--- config.mk ---
export PLATFORM = asap7
export DESIGN_NAME = wb2core
export DESIGN_NICKNAME = d
export VERILOG_FILES = /design/src/rtl/wb2core.sv
export SDC_FILE = /design/constraint.sdc
export NUM_CORES = 1
export LEC_CHECK = 0
export BUFFER_PORTS_ARGS = -buffer_cell BUFx2_ASAP7_75t_R
export CAP_MARGIN = 20
export CORE_MARGIN = 2
export CORE_UTILIZATION = 55
export CORNER = WC
export CTS_CLUSTER_DIAMETER = 20
export DETAILED_ROUTE_END_ITERATION = 8
export PLACE_DENSITY = 0.91
export REMOVE_ABC_BUFFERS = 1
export SLEW_MARGIN = 20
export SYNTH_ARGS = -nofsm -noshare
export SYNTH_HDL_FRONTEND = slang
export SYNTH_SLANG_ARGS = --single-unit
--- constraint.sdc ---
# times in ps, capacitances in fF
create_clock -name clk_i -period 1070 [get_ports clk_i]
set_input_delay 107 -clock clk_i [delete_from_list [all_inputs] [get_ports clk_i]]
set_output_delay 107 -clock clk_i [all_outputs]
set_load 5 [all_outputs]
--- src/rtl/wb2core.sv ---
// wb2core: Wishbone B4 pipelined slave bridged onto a req/gnt/rvalid core memory port.
// One request slot, registered responses, outstanding-count tracking and post-abort discard.
module wb2core #(
    parameter int PENDING = 4,
    parameter int AW      = 32,
    parameter int DW      = 32
) (
    input  logic            clk_i,
    input  logic            rst_ni,
    input  logic            wb_cyc_i,
    input  logic            wb_stb_i,
    input  logic            wb_we_i,
    input  logic [AW-1:0]   wb_adr_i,
    input  logic [DW/8-1:0] wb_sel_i,
    input  logic [DW-1:0]   wb_dat_i,
    output logic            wb_stall_o,
    output logic            wb_ack_o,
    output logic            wb_err_o,
    output logic [DW-1:0]   wb_dat_o,
    output logic            core_req_o,
    input  logic            core_gnt_i,
    output logic            core_we_o,
    output logic [DW/8-1:0] core_be_o,
    output logic [AW-1:0]   core_addr_o,
    output logic [DW-1:0]   core_wdata_o,
    input  logic            core_rvalid_i,
    input  logic            core_err_i,
    input  logic [DW-1:0]   core_rdata_i
);
    localparam int CW = $clog2(PENDING + 1);
    logic          slot_v, ack_q, err_q, accept, rv, rsp;
    logic [CW-1:0] cnt, disc, cnt_d, disc_d;
    assign core_req_o = slot_v;
    assign wb_stall_o = (slot_v & ~core_gnt_i) | (cnt == CW'(PENDING)) | (disc != '0);
    assign accept     = wb_cyc_i & wb_stb_i & ~wb_stall_o;
    // a stray rvalid with nothing outstanding must not underflow cnt
    assign rv         = core_rvalid_i & (cnt != '0);
    assign rsp        = rv & (disc == '0) & wb_cyc_i;
    assign wb_ack_o   = ack_q & wb_cyc_i;
    assign wb_err_o   = err_q & wb_cyc_i;
    always_comb begin
        cnt_d  = cnt + CW'(accept) - CW'(rv);
        disc_d = (!wb_cyc_i && cnt != '0) ? cnt - CW'(rv) : (rv && disc != '0) ? disc - CW'(1) : disc;
    end
    always_ff @(posedge clk_i or negedge rst_ni) begin
        if (!rst_ni) begin
            slot_v       <= 1'b0;
            core_we_o    <= 1'b0;
            core_be_o    <= '0;
            core_addr_o  <= '0;
            core_wdata_o <= '0;
            cnt          <= '0;
            disc         <= '0;
            ack_q        <= 1'b0;
            err_q        <= 1'b0;
            wb_dat_o     <= '0;
        end else begin
            cnt   <= cnt_d;
            disc  <= disc_d;
            ack_q <= rsp & ~core_err_i;
            err_q <= rsp & core_err_i;
            if (rsp) wb_dat_o <= core_rdata_i;
            if (accept) begin
                slot_v       <= 1'b1;
                core_we_o    <= wb_we_i;
                core_be_o    <= wb_sel_i;
                core_addr_o  <= wb_adr_i;
                core_wdata_o <= wb_dat_i;
            end else if (core_gnt_i) begin
                slot_v <= 1'b0;
            end
        end
    end
    assert property (@(posedge clk_i) disable iff (!rst_ni) core_rvalid_i |-> cnt != '0);
    assert property (@(posedge clk_i) disable iff (!rst_ni) !(wb_ack_o && wb_err_o));
endmodule

**Word level (Yosys, flattened, before mapping)**

Cells that the tools add are included.

- Register bits after elaboration: 110
- Bits in latches: 0
- RAM bits: 0
- Bits in read-only memories: 0
- Input port bits: 108
- Output and inout port bits: 105
- Word-level logic and storage cells: 42
- Memories kept: 0

- $add $sub $neg: 4
- $mul: 0
- Div/mod/pow operators: 0
- $lt $le $gt $ge: 0
- Equality and inequality tests: 1
- Shift operators: 0
- Muxes and demuxes: 4
- Bitwise gates (word level): 15
- Reduce and logical (&&, ||, !) cells: 8

Operators by type and width:

| operator | number |
|---|---|
| 1-bit AND | 10 |
| 3-bit 2-to-1 mux | 2 |
| 3-bit nonzero test | 2 |
| 3-bit by 1-bit subtractor with 3-bit output | 2 |
| 2-bit nonzero test | 2 |
| 3-bit by 1-bit adder with 3-bit output | 1 |
| 3-bit == test, second input constant | 1 |
| 3-bit logical NOT | 1 |
| 1-bit NOT | 3 |
| 3-bit by 1-bit subtractor with 3-bit output, second input constant | 1 |
| 1-bit logical AND | 2 |
| 1-bit 2-to-1 mux | 2 |
| 1-bit OR | 2 |
| 1-bit logical NOT | 1 |

**Depth between registers and ports, before layout**

Gate-level depths: netlist of run 1.

- Word-level depth: 8
- Depth in mapped cells: 9
- Depth with buffers taken out: 7

**Worst setup path before layout of run 1**

No wires, ideal clock.

- Kind: reg2reg
- Start point: register disc[0]
- End point: register cnt[2]
- Library setup time: 34.8 ps
- Data arrival time: 446.6 ps
- Data required time: 1,035.2 ps
- Path slack: 588.6 ps
- Stages on the path, launching flop included: 9
- Buffers on the path: 2
- Clock period less this slack: 481.4 ps
- Cells stage by stage: DFFASRHQNx1 > AND3x1 > OA211x2 > BUFx3 > BUFx2 > NAND3x1 > FAx1 > XOR2x2 > XNOR2x2

- Word-level cells in the longest chain between the ends: 6

Ends and longest elaborated chain:

| what | RTL line | RTL |
|---|---|---|
| start: declaration | 32 | `logic [CW-1:0] cnt, disc, cnt_d, disc_d;` |
| start signal: assignment | 59 | `disc <= disc_d;` |
| 3-bit nonzero test | 34 | `assign wb_stall_o = (slot_v & ~core_gnt_i) \| (cnt == CW'(PENDING)) \| (disc != '0);` |
| 1-bit OR | 34 |  |
| 1-bit NOT | 35 | `assign accept = wb_cyc_i & wb_stb_i & ~wb_stall_o;` |
| 1-bit AND | 35 |  |
| 3-bit by 1-bit adder with 3-bit output | 42 | `cnt_d = cnt + CW'(accept) - CW'(rv);` |
| 3-bit by 1-bit subtractor with 3-bit output | 42 |  |
| net cnt_d[2] | 32 |  |
| end signal: assignment | 58 | `cnt <= cnt_d;` |
| end: declaration | 32 |  |

The timed path passes the listed nets, and every way through them passes these cells.
A chain may end at the register's enable or synchronous reset.

**Worst setup path in the final report of run 1**

- Start point: register disc[0]
- End point: register cnt[0]

The elaborated chain is that of the path after synthesis.

==> results.md, run 1 <==
* Worst-path clk slew at 46 ps
* Sequence of cells on the critical path: AND3x1 -> OA211x2 -> NAND2x2 -> BUFx2 -> XNOR2x2
* Fin cells at 891
* Total Wirelength at 1.87 mm
* Worst slew pin tran at 219 ps
* Filler cells at 605
* MaxCap Viol Count at 0
* GRT Overall Usage at 0.0909
* TritonCTS clock tree: done
* DR WL/cell at 2.10 um
* Via Count at 5,669
* Synthesis warning total at 1
* First-pass iteration count of the detailed router at 4
* DPL Wire Length at 1.47 mm
* WP data arrival at 754 ps
* Iter 0 DRT Violations at 255
* Syn avg cell area at 0.147 sq um
* Num ports at 213
* Final hold violations at 0
* Largest stage delay on the critical path at 138 ps
* #FFs+latches synth at 110
* Largest net degree at the start of global routing at 75
* Hold Worst Slack at 16.2 ps
* Status: completed
* Synthesis-to-layout area growth at 31.1%
* FF-to-FF Start: disc[0]$_DFFE_PN0P_
* Die width at 15.5 um
* Worst hold path class: input pin to async pin
* CP Class: flop to flop
* Total grt overflow at 0
* Fraction of layout cells with a size suffix above 1 at 0.398
* Crit Reg-Reg Endpoint: cnt[0]$_DFF_PN0_
* Via density at 6.36
* Clock Latency Late Sink at 95 ps
* CORE AREA at 126 sq um
* Largest fanout on the critical path at 38
* Site Rows at 41
* Initial core utilization at 0.576
* Post-route design area at 95.2 sq um
* Leak pwr at 1120 nW
* Final worst-path cycle share at 0.641
* RSZ-0062 raised after global routing: no
* Pwr dens at 1240 mW/mm^2
* Fmax at 1.46 GHz
* Dpl cells at 871
* Post-Syn Area at 72.6 sq um
* RD Place Congestion at 0.569
* Crit path max-delay family: simple AND/OR/NAND/NOR gates
* Full die area at 240 sq um
* Slew HR at 0.317
* ANT nets after route at 0
* Post-CTS Hold Fix Bufs at 0
* DRC errors left at 0
* Number of CTS-inserted buffers at 9
* CTS resizes at 0
* IO buf count at 212
* Total negative slack at 0 ps
* Ant diodes at 0
* H-tree levels at 3
* Gate count of the mapped netlist at 495
* Critical Path RT at 1139 ps
* CTS Root Cell: BUFx4
* Sequential share of the synthesized area at 0.574
* Startpoint types: flop
* Buf/Inv on CP at 1
* Final Slew Violations at 0
* Worst reg-to-reg path cell count at 5
* Clk sinks at 110
* Nets at 913
* CTS Buffer Depth at 2
* Synth unique cells at 29
* Register area at 41.7 sq um
* First-pass GRT wire length at 2.84 mm
* Placement Cell Area at 92.7 sq um
* Worst vdd ir at 0.698 mV
* Final Skew at 7.01 ps
* Worst reg-to-reg setup slack at 384 ps
* Die Y at 15.5 um
* Multi-input gate area at 23.0 sq um
* Setup bufs post-CTS at 0
* Power, Total at 0.118 mW
* Crit. End Element: flop
* Vias in the first global route at 5,181
* Final setup violating endpoints at 0
* Crit-path slowest cell: NAND2x2
* Final min period at 686 ps
==> flip-flops by register name, indices dropped and copies added (netlist names) <==
signal,flops
core_we_o,1
err_q,1
cnt,3
disc,3
core_be_o,4
ack_q,1
wb_dat_o,32
core_req_o,1
core_addr_o,32
core_wdata_o,32
==> worst reg2reg max path: cells and delay by family (launching register included) <==
| kind | cells | stage delay (ps) |
|---|---|---|
| AND/OR/NAND/NOR | 2 | 194 |
| AO/OA/AOI/OAI | 1 | 117 |
| XOR/XNOR | 1 | 86 |
| flip-flops | 1 | 126 |
| buffers and inverters | 1 | 136 |
==> logic make-up after synthesis <==
group                      count (synthesis)  synth area share
AOI/OAI and AO/OA                        112             0.153
xor gates and xnor gates                   3           0.00663
adders and majority gates                  1           0.00281
buffers and inverters                    144             0.108
DFF                                      110             0.574
other                                      1          0.000602
and+or+nand+nor                          124             0.155
==> where the power goes <==
part	switching (mW)	internal, mW
registers	0.00000000000000000103	0.0598
clock network	0.0301	0.0153
logic	0.00679	0.00496
total	0.0369	0.0800
==> final cells by class <==
| type | count | share of cell area |
|---|---|---|
| sequential | 110 | 0.438 |
| multi-input combinational | 240 | 0.242 |
| timing repair buffer | 221 | 0.177 |
| inverter | 112 | 0.0515 |
| tie | 110 | 0.0505 |
| tap | 82 | 0.0251 |
| clock buffer | 11 | 0.0112 |
| clock inverter | 5 | 0.00444 |
==> cell usage in the layout (no fill, tap or decap), drive strengths merged <==
| cell type | count |
|---|---|
| TIEHI | 110 |
| AOI21 | 1 |
| AND2 | 4 |
| NAND2 | 5 |
| AND4 | 2 |
| XNOR2 | 2 |
| FA | 1 |
| DFFASRHQN | 110 |
| NOR2 | 34 |
| OR3 | 1 |
| OA21 | 4 |
| OA211 | 2 |
| AND3 | 74 |
| XOR2 | 1 |
| AO21 | 101 |
| AND5 | 1 |
| OAI21 | 2 |
| BUF | 232 |
| INV | 117 |
| NAND3 | 2 |
| OA33 | 1 |
| AO221 | 1 |
| OR2 | 1 |
==> how the worst max path moves through the flow <==
stage	depth (start not counted)	to	slack, ps	startpoint
2_1_floorplan	3	wb_dat_o[23]$_DFFE_PN0P_	359	cnt[1]$_DFF_PN0_
3_3_place_gp	6	cnt[0]$_DFF_PN0_	402	core_gnt_i
3_5_place_dp	6	cnt[0]$_DFF_PN0_	395	core_gnt_i
4_1_cts	5	cnt[0]$_DFF_PN0_	395	disc[0]$_DFFE_PN0P_
5_1_grt	5	cnt[0]$_DFF_PN0_	367	disc[0]$_DFFE_PN0P_
6_report	5	cnt[0]$_DFF_PN0_	384	disc[0]$_DFFE_PN0P_
==> synth_stat cells <==
library cell	instances	area [sq um]
OR3x1	1	0.0875
AND3x1	74	6.47
BUFx12f	1	0.262
NOR2x1	34	2.97
XNOR2x2	2	0.321
AND4x1	2	0.204
BUFx2	15	1.09
AND5x1	1	0.117
BUFx6f	3	0.437
NAND2x1	4	0.350
NAND3x1	1	0.160
FAx1	1	0.204
AO21x1	33	2.89
XOR2x2	1	0.160
OAI21x1	2	0.233
OR2x2	1	0.0875
BUFx3	13	1.14
TIEHIx1	1	0.0437
NAND2x2	1	0.146
AOI21x1	1	0.117
AO221x1	1	0.146
OA211x2	2	0.233
DFFASRHQNx1	110	41.7
OA33x2	1	0.146
INVx1	112	4.90
NAND3x2	1	0.292
AND2x2	4	0.350
OA21x2	4	0.408
AO21x2	68	6.94
==> per-layer routing <==
layer	wire (um)	vias to the layer above	track usage
M4	389	90	0.0727
M2	605	2931	0.197
M7	0	-	0
M6	0	0	0
M5	104	0	0.0368
M1	-	2051	-
M3	768	597	0.150
==> stage by stage <==
step                       util  worst slack [ps]
final                     0.755               384
after global routing      0.755               367
after CTS                 0.747               395
after detailed placement  0.735               395
after global placement    0.735               402
after floorplan               -               359
Power figures use the tool's default switching activity.
==> run 2: changes to the inputs <==
CORE_UTILIZATION = 51   (was 55)
PLACE_DENSITY = 0.85   (was 0.91)
clock period = 720 ps   (was 1070 ps; I/O delays follow)
==> run 2 against run 1 <==
Against the previous run:
- sequential power increased by 49%
- hold slack lost 7.2 ps
- register-to-register slack got worse by 180 ps
- sequential share of layout area down 1.2 points
- total power rose by 62%
- largest cell class unchanged
- clock power rose by 80%
- core utilization shrank 4.2 points
- combinational power grew 56%
- setup slack got worse by 290 ps
- sequential cell count unchanged
==> results.md, run 2 (synthesized netlist as in run 1, its figures left out) <==
* Status: completed (unchanged)
* Iter 0 DRT Violations at 225 (was 255)
* DP Worst Slack at 140 ps (was 395 ps)
* Net Switching at 0.0556 mW (was 0.0369 mW)
* Vias in the first global route at 5,424 (was 5,181)
* CTS resizes at 0 (unchanged)
* Startpoint types: flop (unchanged)
* Total grt overflow at 0 (unchanged)
* Initial core utilization at 0.529 (was 0.576)
* GRT Overall Usage at 0.0881 (was 0.0909)
* Crit. End Element: primary output (was flop)
* Worst slew pin tran at 231 ps (was 219 ps)
* Setup bufs post-CTS at 0 (unchanged)
* H-tree levels at 3 (unchanged)
* Leak pwr at 1180 nW (was 1120 nW)
* Clock power share at 0.429 (was 0.384)
* Hold Worst Slack at 8.96 ps (was 16.2 ps)
* Nets at 944 (was 913)
* Fmax at 1.61 GHz
* First-pass GRT wire length at 2.84 mm (about the same)
* Via density at 6.26 (was 6.36)
* Switching share of power at 0.292 (was 0.312)
* Largest net degree at the start of global routing at 72 (was 75)
* Final min period at 622 ps
* Pwr dens at 1950 mW/mm^2 (was 1240 mW/mm^2)
* Via Count at 5,794 (was 5,669)
* Final setup violating endpoints at 0 (unchanged)
* Largest registers: core_addr_o x32, core_wdata_o x32, wb_dat_o x32 (unchanged)
* RSZ-0062 raised after global routing: no (unchanged)
* Commonest non-fill, non-tap cell in the layout: BUFx2 (unchanged)
* Fraction of layout cells with a size suffix above 1 at 0.420 (was 0.398)
* DR WL/cell at 2.06 um (was 2.10 um)
* TritonCTS clock tree: done (unchanged)
* Die width at 15.9 um (was 15.5 um)
* M3 Wirelength at 738 um (was 768 um)
* Worst reg-to-reg setup slack at 201 ps (was 384 ps)
* M2 wire length at 635 um (was 605 um)
* Crit-path slowest cell: DFFASRHQNx1 (was NAND2x2)
* Worst-path clk slew at 45 ps (was 46 ps)
* RD Place Congestion at 0.577 (was 0.569)
* Synthesis-to-layout area growth at 34.8% (was 31.1%)
* Final worst-path cycle share at 0.863
* M4 Wirelength at 415 um (was 389 um)
* Full die area at 254 sq um (was 240 sq um)
* Internal at 0.134 mW (was 0.0800 mW)
* Final Skew at 6.61 ps (was 7.01 ps)
* Worst hold path class: input pin to async pin (unchanged)
* Logic pwr share at 0.103 (was 0.107)
* MaxCap Viol Count at 0 (unchanged)
* Slew HR at 0.277 (was 0.317)
* Final hold violations at 0 (unchanged)
* Number of CTS-inserted buffers at 9 (unchanged)
* Ant diodes at 0 (unchanged)
* Num ports at 213 (unchanged)
* Total Wirelength at 1.91 mm (was 1.87 mm)
* Post-CTS Hold Fix Bufs at 32 (was 0)
* Worst path most repeated cell: BUFx12f
* Site Rows at 43 (was 41)
* Worst vdd ir at 1.25 mV (was 0.698 mV)
* Total negative slack at 0 ps (unchanged)
* Clock Latency Late Sink at 97 ps (was 95 ps)
* DRC errors left at 0 (unchanged)
* Largest stage delay on the critical path at 149 ps (was 138 ps)
* CTS Buffer Depth at 2 (unchanged)
* Final Slew Violations at 0 (unchanged)
* Clk sinks at 110 (unchanged)
* CTS Root Cell: BUFx4 (unchanged)
* Critical Path RT at 648 ps (was 1139 ps)
* CP Class: flop to primary output (was flop to flop)
* Sequence of cells on the critical path: NAND2x1 -> OA211x2 -> BUFx3 -> BUFx12f -> BUFx12f -> INVx1 -> BUFx2 (was AND3x1 -> OA211x2 -> NAND2x2 -> BUFx2 -> XNOR2x2)
* IO buf count at 212 (unchanged)
* ANT nets after route at 0 (unchanged)
* First-pass iteration count of the detailed router at 4 (unchanged)
* Final WS setup at 98.5 ps (was 384 ps)
* Largest fanout on the critical path at 33 (was 38)
* Most frequent cells in the layout: BUFx2 (244), INVx1 (112), DFFASRHQNx1 (110), TIEHIx1 (110), AND3x1 (74) (was BUFx2 (217), INVx1 (112), DFFASRHQNx1 (110), TIEHIx1 (110), AND3x1 (74))
* Die Y at 15.9 um (was 15.5 um)
* DPL Wire Length at 1.43 mm (was 1.47 mm)
* CORE AREA at 137 sq um (was 126 sq um)
* Sequential power share at 0.468 (was 0.509)
* WP data arrival at 550 ps (was 754 ps)
## run 2: area by class of cell
class,instances,area (sq um)
tie cells,110,4.81
fillers,645,39.4
flip-flops and latches,110,41.7
clock inverters,3,0.262
inverters,112,4.90
well taps,86,2.51
repair buffers,252,19.0
clock buffers,13,1.71
multi-input cells,240,23.0
## run 2: worst paths after layout
check,cells past startpoint,to,from
worst max-delay path,7,wb_stall_o,cnt[1]$_DFF_PN0_
worst min-delay path,1,wb_dat_o[23]$_DFFE_PN0P_,rst_ni
worst max register to register,5,core_wdata_o[12]$_DFFE_PN0P_,disc[0]$_DFFE_PN0P_
worst min register to register,2,core_addr_o[2]$_DFFE_PN0P_,core_addr_o[2]$_DFFE_PN0P_
max in group asynchronous,2,core_wdata_o[30]$_DFFE_PN0P_,rst_ni
min in group clk_i,3,disc[2]$_DFFE_PN0P_,wb_cyc_i
## run 2: stage by stage
step | instances | instance area, sq um | utilization | power [mW]
2_1_floorplan | 572 | 74.4 | - | 0.0973
3_3_place_gp | 875 | 93.0 | 0.677 | 0.109
3_5_place_dp | 875 | 93.0 | 0.677 | 0.109
4_1_cts | 923 | 97.3 | 0.709 | 0.191
5_1_grt | 926 | 97.9 | 0.713 | 0.197
6_report | 926 | 97.9 | 0.713 | 0.191
## run 2: critical path, delay by kind of cell, from the launching register on
family          cells  cell delay [ps]
buf+inv             5              196
simple gates        1               40
flops               1              149
compound gates      1               53
## run 2: power groups by stage
stage	Combinational, mW	Clock, mW	Sequential [mW]
floorplan	0.00503	0	0.0923
global placement	0.0166	0	0.0923
detailed placement	0.0168	0	0.0923
CTS	0.0192	0.0830	0.0892
global route	0.0207	0.0874	0.0891
finish	0.0196	0.0818	0.0892
## run 2: layer usage
layer  part of all wire  vias up  global-route usage
M1                    -     2113                   -
M2                 0.33     3051               0.190
M3                 0.39      530               0.143
M4                 0.22       98              0.0727
M5                0.062        2              0.0361
M6                    0        0                   0
M7                    0        -                   0
==> run 3: changes to the inputs <==
CORE_UTILIZATION = 46   (was 51)
PLACE_DENSITY = 0.78   (was 0.85)
clock period = 530 ps   (was 720 ps; I/O delays follow)
==> run 3 against run 2 <==
Against the previous run:
- largest cell class unchanged
- critical endpoint unchanged
- non-clock buffer count up 83
- critical path depth down 2
- die area up 8.1%
- count of clock-buffer cells in the layout up 1
- cell count up 9.4%
==> results.md, run 3 (synthesized netlist as in run 1, its figures left out) <==
* Final Skew at 6.86 ps (was 6.61 ps)
* Fmax at 1.96 GHz
* CORE AREA at 152 sq um (was 137 sq um)
* Pwr dens at 2520 mW/mm^2 (was 1950 mW/mm^2)
* Logic pwr share at 0.131 (was 0.103)
* Largest net degree at the start of global routing at 67 (was 72)
* Most frequent cells in the layout: BUFx2 (329), INVx1 (112), DFFASRHQNx1 (110), TIEHIx1 (110), AND3x1 (74) (was BUFx2 (244), INVx1 (112), DFFASRHQNx1 (110), TIEHIx1 (110), AND3x1 (74))
* Synthesis-to-layout area growth at 42.8% (was 34.8%)
* GRT Overall Usage at 0.0874 (was 0.0881)
* Via density at 6.08 (was 6.26)
* Clock Latency Late Sink at 97 ps (about the same)
* Critical Path RT at 477 ps (was 648 ps)
* Worst vdd ir at 1.13 mV (was 1.25 mV)
* Iter 0 DRT Violations at 199 (was 225)
* Final min period at 511 ps
* Sequential power share at 0.463 (was 0.468)
* Die Y at 16.6 um (was 15.9 um)
* Net Switching at 0.0752 mW (was 0.0556 mW)
* Total grt overflow at 0 (unchanged)
* Fraction of layout cells with a size suffix above 1 at 0.472 (was 0.420)
* Launch point of the critical path: disc[1]$_DFFE_PN0P_ (was cnt[1]$_DFF_PN0_)
* DPL Wire Length at 1.47 mm (was 1.43 mm)
* MaxCap Viol Count at 0 (unchanged)
* Largest registers: core_addr_o x32, core_wdata_o x32, wb_dat_o x32 (unchanged)
* Total Wirelength at 2.03 mm (was 1.91 mm)
* Site Rows at 45 (was 43)
* Number of CTS-inserted buffers at 9 (unchanged)
* Via Count at 6,158 (was 5,794)
* Commonest non-fill, non-tap cell in the layout: BUFx2 (unchanged)
* Fin cells at 1,013 (was 926)
* Most used routing layer: M2 (unchanged)
* DR WL/cell at 2.01 um (was 2.06 um)
* Clock power share at 0.407 (was 0.429)
* Largest fanout on the critical path at 31 (was 33)
* Final setup violating endpoints at 0 (unchanged)
* Critical path endpoint: wb_stall_o (unchanged)
* First-pass iteration count of the detailed router at 4 (unchanged)
* Worst slew pin tran at 234 ps (was 231 ps)
* Die width at 16.6 um (was 15.9 um)
* Nets at 1,027 (was 944)
* Worst-path clk slew at 43 ps (was 45 ps)
* Crit Reg-Reg Endpoint: core_wdata_o[29]$_DFFE_PN0P_ (was core_wdata_o[12]$_DFFE_PN0P_)
* TritonCTS clock tree: done (unchanged)
* IO buf count at 212 (unchanged)
* Leak pwr at 1240 nW (was 1180 nW)
* Startpoint types: flop (unchanged)
* WP data arrival at 458 ps (was 550 ps)
* ANT nets after route at 0 (unchanged)
* Vias in the first global route at 5,827 (was 5,424)
* Num ports at 213 (unchanged)
* Crit. End Element: primary output (unchanged)
* Worst reg-to-reg path cell count at 6 (was 5)
* Slew HR at 0.269 (was 0.277)
* Worst hold path class: input pin to async pin (unchanged)
* RSZ-0062 raised after global routing: no (unchanged)
* Final Slew Violations at 0 (unchanged)
* Full die area at 274 sq um (was 254 sq um)
* H-tree levels at 3 (unchanged)
* DRC errors left at 0 (unchanged)
* Switching share of power at 0.287 (was 0.292)
* Ant diodes at 0 (unchanged)
* FF-to-FF Start: cnt[0]$_DFF_PN0_ (was disc[0]$_DFFE_PN0P_)
* CTS Root Cell: BUFx4 (unchanged)
* CP Class: flop to primary output (unchanged)
* Hold Worst Slack at 3.71 ps (was 8.96 ps)
* Internal at 0.185 mW (was 0.134 mW)
* Final hold violations at 0 (unchanged)
* Final worst-path cycle share at 0.964
* Worst reg-to-reg setup slack at 47 ps (was 201 ps)
* Initial core utilization at 0.479 (was 0.529)
* CTS Buffer Depth at 2 (unchanged)
* RD Place Congestion at 0.584 (was 0.577)
* Dpl cells at 885 (was 875)
* GR Util M2 at 0.190 (about the same)
* Status: completed (unchanged)
* First-pass GRT wire length at 3.14 mm (was 2.84 mm)
* Clk sinks at 110 (unchanged)
* GRT M4 Usage at 0.0644 (was 0.0727)
* GRT M3 Usage at 0.149 (was 0.143)
-- run 3: cell count changes in the layout (fill, tap and decap cells not counted) --
cell | previous run | this run
BUFx2 | 244 | 329
BUFx10 | 3 | 1
BUFx12f | 2 | 0
BUFx6f | 1 | 3
BUFx8 | 1 | 3
BUFx5 | 2 | 1
INVx6 | 1 | 0
-- run 3: worst min-delay path by stage --
| stage | end | slack (ps) |
|---|---|---|
| after CTS | core_wdata_o[14]$_DFFE_PN0P_ | 2 |
| after floorplan | ack_q$_DFF_PN0_ | 25 |
| final | wb_dat_o[25]$_DFFE_PN0P_ | 4 |
| after global placement | wb_dat_o[24]$_DFFE_PN0P_ | 90 |
| after detailed placement | wb_dat_o[0]$_DFFE_PN0P_ | 90 |
| after global routing | wb_dat_o[6]$_DFFE_PN0P_ | 0.8 |
-- run 3: power by group through the flow --
stage | clock network [mW] | registers, mW | logic (mW)
5_1_grt | 0.113 | 0.121 | 0.0362
3_5_place_dp | 0 | 0.125 | 0.0226
6_report | 0.106 | 0.121 | 0.0342
4_1_cts | 0.108 | 0.121 | 0.0332
2_1_floorplan | 0 | 0.125 | 0.00665
3_3_place_gp | 0 | 0.125 | 0.0223
-- run 3: what timing repair did --
action                     CTS  global route
resized for setup            4             1
setup buffers                2             1
hold buffers               104             5
cloned                       0             0
hold endpoints to repair   141             5
pin swaps                    0             0
setup endpoints to repair    1             1
-- run 3: per-layer routing --
metal / share of wire / routed length, um
M7: 0 / 0
M6: 0 / 0
M5: 0.048 / 97
M4: 0.19 / 395
M3: 0.42 / 844
M2: 0.34 / 693
-- run 3: area by class of cell --
class	instances	area, sq um
inverter	112	4.90
multi-input combinational	240	23.0
tap	90	2.62
timing repair buffer	335	24.7
clock buffer	14	1.72
tie	110	4.81
clock inverter	2	0.146
fill	711	47.9
sequential	110	41.7
-- run 3: worst max-delay path: stages, from the launching register on --
cell	delay, ps
DFFASRHQNx1	116
AND3x1	47
OA211x2	74
BUFx6f	49
INVx1	21
BUFx2	45
-- run 3: metrics by stage --
stage	setup WS [ps]	power, mW	setup TNS (ps)	util	area, sq um
floorplan	-181	0.132	-12778	-	74.4
global placement	57.3	0.148	0	0.617	93.6
detailed placement	49.0	0.148	0	0.617	93.6
CTS	0.211	0.262	0	0.681	103
global route	2.88	0.270	0	0.684	104
finish	18.8	0.262	0	0.684	104
